`src/rtl/gbcart_bank_mapper.sv`:
```
// Game Boy cartridge bank mapper: decodes MBC-style writes, holds ROM/RAM bank
// and RAM-enable state, and opens a register window with one-cycle write strobes.
module gbcart_bank_mapper #(
  parameter int ROM_BANK_BITS  = 7,
  parameter int RAM_BANK_BITS  = 4,
  parameter int REG_WINDOW_EN  = 1,
  parameter int REG_ADDR_BITS  = 7,
  parameter int SYNC_STAGES    = 2,
  parameter int ROM_ZERO_REMAP = 1
) (
  input  logic                     sys_clock,
  input  logic                     sys_resetn,
  input  logic [15:0]              Cart_a,
  input  logic [7:0]               Cart_d,
  input  logic                     Cart_nWR,
  input  logic                     Cart_nCS,
  output logic [ROM_BANK_BITS-1:0] Rom_a,
  output logic                     Rom_nCS,
  output logic [RAM_BANK_BITS-1:0] Ram_a,
  output logic                     Ram_nCS,
  output logic                     Ram_nWE,
  output logic [RAM_BANK_BITS:0]   Ram_Bank_Id,
  output logic                     Reg_sel,
  output logic                     Reg_wr_stb,
  output logic [REG_ADDR_BITS-1:0] Reg_addr,
  output logic [7:0]               Reg_wdata
);

  localparam logic [ROM_BANK_BITS-1:0] ROM_RESET =
    (ROM_ZERO_REMAP != 0) ? ROM_BANK_BITS'(1) : '0;

  logic [SYNC_STAGES-1:0]   sync_q;
  logic [SYNC_STAGES-1:0]   vld_q;
  logic                     hist_q;
  logic                     armed_q;
  logic                     sync_last;
  logic                     wr_evt;
  logic                     ram_wren_q;
  logic [ROM_BANK_BITS-1:0] rom_bank_q;
  logic [RAM_BANK_BITS:0]   ram_bank_q;
  logic [ROM_BANK_BITS-1:0] rom_wval;
  logic [RAM_BANK_BITS:0]   ram_wval;
  logic                     reg_flag;
  logic [2:0]               region;
  logic                     win_region;
  logic                     unused_bits;

  assign sync_last  = sync_q[SYNC_STAGES-1];
  // armed_q only rises once a genuine post-reset high has reached the end of the
  // chain, so a strobe held low across reset release never looks like a fall.
  assign wr_evt     = armed_q & hist_q & ~sync_last;
  assign region     = Cart_a[15:13];
  assign win_region = (region == 3'b101);
  assign reg_flag   = ram_bank_q[RAM_BANK_BITS];
  assign unused_bits = ^Cart_a[12:0];

  always_ff @(posedge sys_clock or negedge sys_resetn) begin
    if (!sys_resetn) begin
      sync_q  <= '1;
      vld_q   <= '0;
      hist_q  <= 1'b1;
      armed_q <= 1'b0;
    end else begin
      sync_q  <= {sync_q[SYNC_STAGES-2:0], Cart_nWR};
      vld_q   <= {vld_q[SYNC_STAGES-2:0], 1'b1};
      hist_q  <= sync_last;
      armed_q <= armed_q | (vld_q[SYNC_STAGES-1] & sync_last);
    end
  end

  always_comb begin
    rom_wval = Cart_d[ROM_BANK_BITS-1:0];
    if ((ROM_ZERO_REMAP != 0) && (rom_wval == '0)) rom_wval = ROM_BANK_BITS'(1);
    ram_wval = Cart_d[RAM_BANK_BITS:0];
    if (REG_WINDOW_EN == 0) ram_wval[RAM_BANK_BITS] = 1'b0;
  end

  always_ff @(posedge sys_clock or negedge sys_resetn) begin
    if (!sys_resetn) begin
      ram_wren_q <= 1'b0;
      rom_bank_q <= ROM_RESET;
      ram_bank_q <= '0;
      Reg_wr_stb <= 1'b0;
      Reg_addr   <= '0;
      Reg_wdata  <= '0;
    end else begin
      Reg_wr_stb <= 1'b0;
      if (wr_evt) begin
        case (region)
          3'b000: ram_wren_q <= (Cart_d[3:0] == 4'hA);
          3'b001: rom_bank_q <= rom_wval;
          3'b010: ram_bank_q <= ram_wval;
          3'b101: begin
            if (reg_flag && ram_wren_q) begin
              Reg_addr   <= Cart_a[REG_ADDR_BITS-1:0];
              Reg_wdata  <= Cart_d;
              Reg_wr_stb <= 1'b1;
            end
          end
          default: ;
        endcase
      end
    end
  end

  assign Rom_nCS     = Cart_a[15];
  assign Rom_a       = Cart_a[14] ? rom_bank_q : '0;
  assign Ram_a       = ram_bank_q[RAM_BANK_BITS-1:0];
  assign Ram_Bank_Id = ram_bank_q;
  assign Ram_nCS     = (win_region && !reg_flag) ? Cart_nCS : 1'b1;
  // Raw nWR so the SRAM write pulse tracks the bus rather than the synchroniser.
  assign Ram_nWE     = (ram_wren_q && !reg_flag) ? Cart_nWR : 1'b1;
  assign Reg_sel     = reg_flag & win_region & ~Cart_nCS;

endmodule

```
`config.mk`:
```
export PLATFORM = ihp-sg13g2
export DESIGN_NAME = gbcart_bank_mapper
export DESIGN_NICKNAME = d
export VERILOG_FILES = /design/src/rtl/gbcart_bank_mapper.sv
export SDC_FILE = /design/constraint.sdc
export NUM_CORES = 1
export LEC_CHECK = 0
export ABC_CLOCK_PERIOD_IN_PS = 1700
export BUFFER_PORTS_ARGS = -buffer_cell sg13g2_buf_2
export CAP_MARGIN = 10
export CORE_MARGIN = 20
export CORE_UTILIZATION = 35
export DETAILED_ROUTE_END_ITERATION = 16
export GPL_TIMING_DRIVEN = 0
export HOLD_SLACK_MARGIN = 0.05
export PLACE_DENSITY = 0.57
export SLEW_MARGIN = 25
export SYNTH_ARGS = -nofsm -noshare
export SYNTH_HDL_FRONTEND = slang
export SYNTH_SLANG_ARGS = --single-unit
export TNS_END_PERCENT = 10
```
`constraint.sdc`:
```
create_clock -name sys_clock -period 1.7 [get_ports sys_clock]
set_input_delay 0.51 -clock sys_clock [delete_from_list [all_inputs] [get_ports sys_clock]]
set_output_delay 0.51 -clock sys_clock [all_outputs]
set_load 0.02 [all_outputs]
```
==> results.json, run 1 <==
{
  "io_buffers": 56,
  "tritoncts": "built",
  "yosysTopAreaCell": "dfrbpq_1",
  "root_buffer": "buf_4",
  "postCtsHoldBufs": 0,
  "synth_flop_cell": "dfrbpq_1",
  "drv_fanout": 0,
  "vias_per_cell": 5.331,
  "leakage_nw": 260.8,
  "drtPass1Iterations": 3,
  "hpwl_mm": 4.424,
  "synth_top_cell_area_share_pct": 64.99,
  "synth_most_common_cell": "dfrbpq_1",
  "final-instance-count-excl-fill": 181,
  "grt-ovfl-total": 0,
  "ys_types": 22,
  "syn_nets": 132,
  "endpoint_kind": "register",
  "start_kind": "input pin",
  "worst_slew_margin_rel_pct": 81.33,
  "area_growth_pct": 27.17,
  "synth-xor-area-share_pct": 0,
  "cts_buffers": 9,
  "status": "finished clean",
  "p_switching_w": 0.0003329,
  "syn_area_per_cell_um2": 25.37,
  "final.setup_skew_ps": 2.619,
  "grt_setup_unrepaired": "false",
  "powerDensity_mw_per_mm2": 551.1,
  "fin_area_mm2": 0.003355,
  "pre_cts_slack_ps": -124.3,
  "crit_type": "input pin to register",
  "place_area_mm2": 0.003197,
  "place_congestion": 0.5081,
  "clock_sinks": 35,
  "antenna_left": 0,
  "worstPathRequired_ps": 1800,
  "p_comb_share_pct": 12.0,
  "final_nets": 206,
  "dieHeight_um": 126.8,
  "die_width_um": 126.8,
  "clkPwrFrac_pct": 21.2,
  "cts.clk_slew.worst_paths_ps": 40,
  "drc_errors": 0,
  "cp_max_fo": 8,
  "cts_buffer_depth": 2,
  "postCtsSetupBuffers": 0,
  "worstHoldPathType": "register to register",
  "drive_gt1_share_pct": 42.54,
  "final_max_slew_viol_count": 0,
  "grt_max_degree": 9,
  "ys_ff_latch": 35,
  "grt_pass1_wl_mm": 8.251,
  "placedCellCount": 167,
  "intPower_w": 0.001516,
  "synth_comb_area_leader": "multiplexers",
  "sequentialPowerShare_pct": 66.8,
  "wl_mm": 5.456,
  "cap_violations": 0,
  "fillers": 416,
  "seq_area_frac_synth_pct": 64.99,
  "yosysWarnings": 1,
  "antenna_found_initial": 0,
  "htreeDepth": 3,
  "hold_viol": 0,
  "grt.total_usage_pct": 4.935,
  "finalCriticalPeriod_ps": 1575,
  "antennaDiodeCount": 0,
  "post_cts_resized": 0,
  "synth-simple-area-share_pct": 9.354,
  "period_share_pct": 92.64,
  "wl_per_cell_um": 30.14,
  "arrival_ps": 1680,
  "peakVddDrop_v": 0.001936,
  "fmax_mhz": 634.9,
  "core_mm2": 0.007185,
  "syn_inst": 104,
  "rows": 22,
  "vias": 965,
  "setup-violations-final": 0,
  "synth_compound_area_share_pct": 0.8253,
  "die-area_mm2": 0.01608,
  "tns_ps": 0,
  "netSwitchingFraction_pct": 18.01,
  "netlist_area_mm2": 0.002638,
  "io_pins": 64,
  "taps": 0,
  "tightest_slew_ps": 468.1,
  "initial_utilization_pct": 36.72,
  "grt_pass1_vias": 1139,
  "finalPower_w": 0.001849,
  "synthTopCellsByCount": "35 x dfrbpq_1, 22 x mux2_1, 7 x and2_1, 7 x inv_1",
  "ys_top_cells_by_area": "dfrbpq_1 65%, mux2_1 15%, mux2_2 4.5%",
  "clk_latency_ps": 220,
  "synthMuxAreaShare_pct": 19.67,
  "drt_iter0_drc": 45,
  "setup_ws_ps": 125.1
}
[per-layer routing]
| layer | GRT usage [%] | routed length, um | vias to the layer above |
|---|---|---|---|
| Metal1 | - | - | 526 |
| Metal2 | 12.58 | 2918 | 433 |
| Metal3 | 7.606 | 2457 | 6 |
| Metal4 | 0.2077 | 79 | 0 |
| Metal5 | 0 | 0 | - |
[kinds of logic after synthesis]
family	after synthesis
AO/OA/AOI/OAI	2
buffers and inverters	15
multiplexers	28
flip-flops	35
AND/OR/NAND/NOR	23
other	1
[worst paths after layout]
path                                             end  cells past startpoint  slack (ps)                        from
max in group asynchronous  rom_bank_q[4]$_DFFE_PN0P_                      3         680                  sys_resetn
min reg2reg                       vld_q[1]$_DFF_PN0_                      0         190          vld_q[0]$_DFF_PN0_
max                         Reg_wdata[5]$_DFFE_PN0P_                      6         130                  Cart_a[15]
max reg2reg                 Reg_wdata[5]$_DFFE_PN0P_                      5         260  Ram_Bank_Id[4]$_DFFE_PN0P_
min in group asynchronous    Reg_addr[3]$_DFFE_PN0P_                      2         660                  sys_resetn
min                               vld_q[1]$_DFF_PN0_                      0         190          vld_q[0]$_DFF_PN0_
[worst max-delay path, stage by stage]
cell and delay, ps:
buf_2 90, nand4_1 150, nor3_2 330, buf_8 170, buf_1 210, mux2_1 220
[through the flow]
| stage | hold slack [ps] | utilization [%] |
|---|---|---|
| 3_5_place_dp | 184.2 | 44.49 |
| 3_3_place_gp | 184.4 | 43.79 |
| 6_report | 194.5 | 46.69 |
| 2_1_floorplan | 183.6 | - |
| 5_1_grt | 198.5 | 46.69 |
| 4_1_cts | 195.1 | 46.69 |
[flip-flops by register name (all words and copies together) (netlist names)]
| register | flops |
|---|---|
| Reg_wdata | 8 |
| Reg_addr | 7 |
| rom_bank_q | 7 |
| Ram_Bank_Id | 5 |
| sync_q | 2 |
| vld_q | 2 |
| Reg_wr_stb | 1 |
| armed_q | 1 |
| hist_q | 1 |
| ram_wren_q | 1 |
[power by group through the flow]
stage / Clock (W) / Sequential [W] / Combinational, W
final: 0.000392 / 0.00123 / 0.000222
after global routing: 0.000437 / 0.00124 / 0.000241
after CTS: 0.000403 / 0.00124 / 0.000227
after detailed placement: 0 / 0.00125 / 0.000228
after global placement: 0 / 0.00125 / 0.000220
after floorplan: 0 / 0.00126 / 0.000100
[cell type report]
cell class	count	area, um2	share of cell area [%]
Buffer	8	90.72	2.704
Tie cell	1	7.258	0.2163
Clock buffer	9	130.6	3.894
Inverter	7	38.10	1.136
Timing Repair Buffer	63	558.8	16.66
Multi-Input combinational cell	53	787.4	23.47
Sequential cell	35	1715	51.11
Clock inverter	5	27.22	0.8112
[layout by cell type, fill, tap and decap left out, types with 2 or more instances in the layout]
cell type	synthesis	routed
mux2_2	6	6
nor4_1	3	3
inv_1	7	12
and2_1	7	7
buf_8	2	2
buf_1	6	13
buf_2	0	56
nand2_1	2	2
mux2_1	22	22
nand2b_2	2	2
dfrbpq_1	35	35
buf_4	0	9
Note: power is estimated with default switching activity, not from simulation.
==> inputs of run 2 (changes only) <==
==> constraint.sdc (replaced) <==
create_clock -name sys_clock -period 1.7 [get_ports sys_clock]
set_input_delay 0.085 -clock sys_clock [delete_from_list [all_inputs] [get_ports sys_clock]]
set_output_delay 0.085 -clock sys_clock [all_outputs]
set_load 0.02 [all_outputs]
==> results.json, run 2 (synthesis results as in run 1) <==
{
  "worst_slew_margin_rel_pct": 81.25,
  "vias": 989,
  "wl_per_cell_um": 29.27,
  "endpoint_kind": "register",
  "final.setup_skew_ps": 2.525,
  "top_register": "Reg_wdata",
  "cap_violations": 0,
  "worstPathRequired_ps": 1800,
  "dieHeight_um": 126.8,
  "htreeDepth": 3,
  "die-area_mm2": 0.01608,
  "fillers": 412,
  "area_growth_pct": 30.88,
  "intPower_w": 0.001523,
  "hpwl_mm": 4.424,
  "powerDensity_mw_per_mm2": 537.4,
  "hold_viol": 0,
  "grt.total_usage_pct": 4.935,
  "wl_mm": 5.473,
  "final_nets": 212,
  "rows": 22,
  "clock_sinks": 35,
  "antenna_left": 0,
  "cp_max_fo": 8,
  "io_buffers": 56,
  "worstHoldPathType": "input pin to register",
  "largestRegisters": "Reg_wdata (8), Reg_addr (7), rom_bank_q (7)",
  "largest_reg_flops": 8,
  "drc_errors": 0,
  "antennaDiodeCount": 0,
  "finalCriticalPeriod_ps": 1440,
  "place_congestion": 0.5081,
  "drive_gt1_share_pct": 41.18,
  "period_share_pct": 84.71,
  "die_width_um": 126.8,
  "p_comb_share_pct": 12.4,
  "grt-ovfl-total": 0,
  "antenna_found_initial": 0,
  "setup-violations-final": 0,
  "clkPwrFrac_pct": 21.1,
  "vias_per_cell": 5.289,
  "final_max_slew_viol_count": 0,
  "cts_buffer_depth": 2,
  "tritoncts": "built",
  "final_util_pct": 48.06,
  "status": "finished clean",
  "start_kind": "register",
  "core_mm2": 0.007185,
  "p_switching_w": 0.0003324,
  "leakage_nw": 256.4,
  "final_cell_mix": "56 x buf_2, 35 x dfrbpq_1, 22 x mux2_1",
  "grt_setup_unrepaired": "false",
  "io_pins": 64,
  "clk_latency_ps": 220,
  "root_buffer": "buf_4",
  "tightest_slew_ps": 470.1,
  "crit_type": "register to register",
  "final_common_cell": "buf_2",
  "cts_buffers": 9,
  "grt_pass1_wl_mm": 8.251,
  "tns_ps": 0,
  "grt_max_degree": 9,
  "taps": 0,
  "fmax_mhz": 694.4,
  "drv_fanout": 0,
  "arrival_ps": 1540,
  "sequentialPowerShare_pct": 66.6,
  "peakVddDrop_v": 0.001938,
  "drtPass1Iterations": 3,
  "initial_utilization_pct": 36.72,
  "grt_pass1_vias": 1142,
  "netSwitchingFraction_pct": 17.91,
  "cts.clk_slew.worst_paths_ps": 40,
  "drt_iter0_drc": 42
}
## run 2: worst max-delay path, cell delays in order (launching register included)
cell	delay [ps]
dfrbpq_1	230
nand4_1	170
nor3_2	330
buf_8	170
buf_1	210
mux2_1	220
## run 2: path summary, 6_finish.rpt
path | slack (ps) | from | cells after the start | to
setup / recovery | 260 | Ram_Bank_Id[4]$_DFFE_PN0P_ | 5 | Reg_wdata[5]$_DFFE_PN0P_
hold / removal | 70 | Cart_a[2] | 2 | Reg_addr[2]$_DFFE_PN0P_
setup reg to reg | 260 | Ram_Bank_Id[4]$_DFFE_PN0P_ | 5 | Reg_wdata[5]$_DFFE_PN0P_
hold reg to reg | 190 | vld_q[0]$_DFF_PN0_ | 0 | vld_q[1]$_DFF_PN0_
max in group asynchronous | 1110 | sys_resetn | 3 | rom_bank_q[4]$_DFFE_PN0P_
min in group asynchronous | 230 | sys_resetn | 2 | Reg_wr_stb$_DFF_PN0_
## run 2: layer usage
layer	vias to the layer above	GRT usage, %	routed length (um)
Metal5	-	0	0
Metal4	0	0.2077	89
Metal3	8	7.606	2459
Metal2	442	12.58	2924
Metal1	539	-	-
## run 2: layout make-up
cell class | count | area (um2) | share of cell area, %
Sequential cell | 35 | 1715 | 49.66
Multi-Input combinational cell | 53 | 787.4 | 22.81
Timing Repair Buffer | 69 | 656.8 | 19.02
Clock buffer | 9 | 130.6 | 3.784
Buffer | 8 | 90.72 | 2.627
Inverter | 7 | 38.10 | 1.104
Clock inverter | 5 | 27.22 | 0.7882
Tie cell | 1 | 7.258 | 0.2102
## run 2: repair_timing
item | CTS | global route
hold buffers | 2 | 4
resized for setup | 0 | 0
setup buffers | 0 | 0
hold endpoints to repair | 2 | 4
## run 2: metrics by stage
stage                     total power, W  hold slack [ps]  area [um2]  std cells  setup WS [ps]
after floorplan                 0.001357            144.3        2638        104          627.7
after global placement          0.001465            184.4        3146        160          532.3
after detailed placement        0.001475            184.2        3197        167          236.9
after CTS                       0.001869            50.43        3387        183          230.6
after global routing            0.001928            56.74        3453        187          132.7
final                           0.001856            66.11        3453        187          259.9
## run 2: power by group through the flow
stage	Clock (W)	Sequential (W)	Combinational [W]
5_1_grt	0.000436	0.00124	0.000249
3_5_place_dp	0	0.00125	0.000228
3_3_place_gp	0	0.00125	0.000220
6_report	0.000391	0.00124	0.000229
4_1_cts	0.000403	0.00124	0.000230
2_1_floorplan	0	0.00126	0.000100
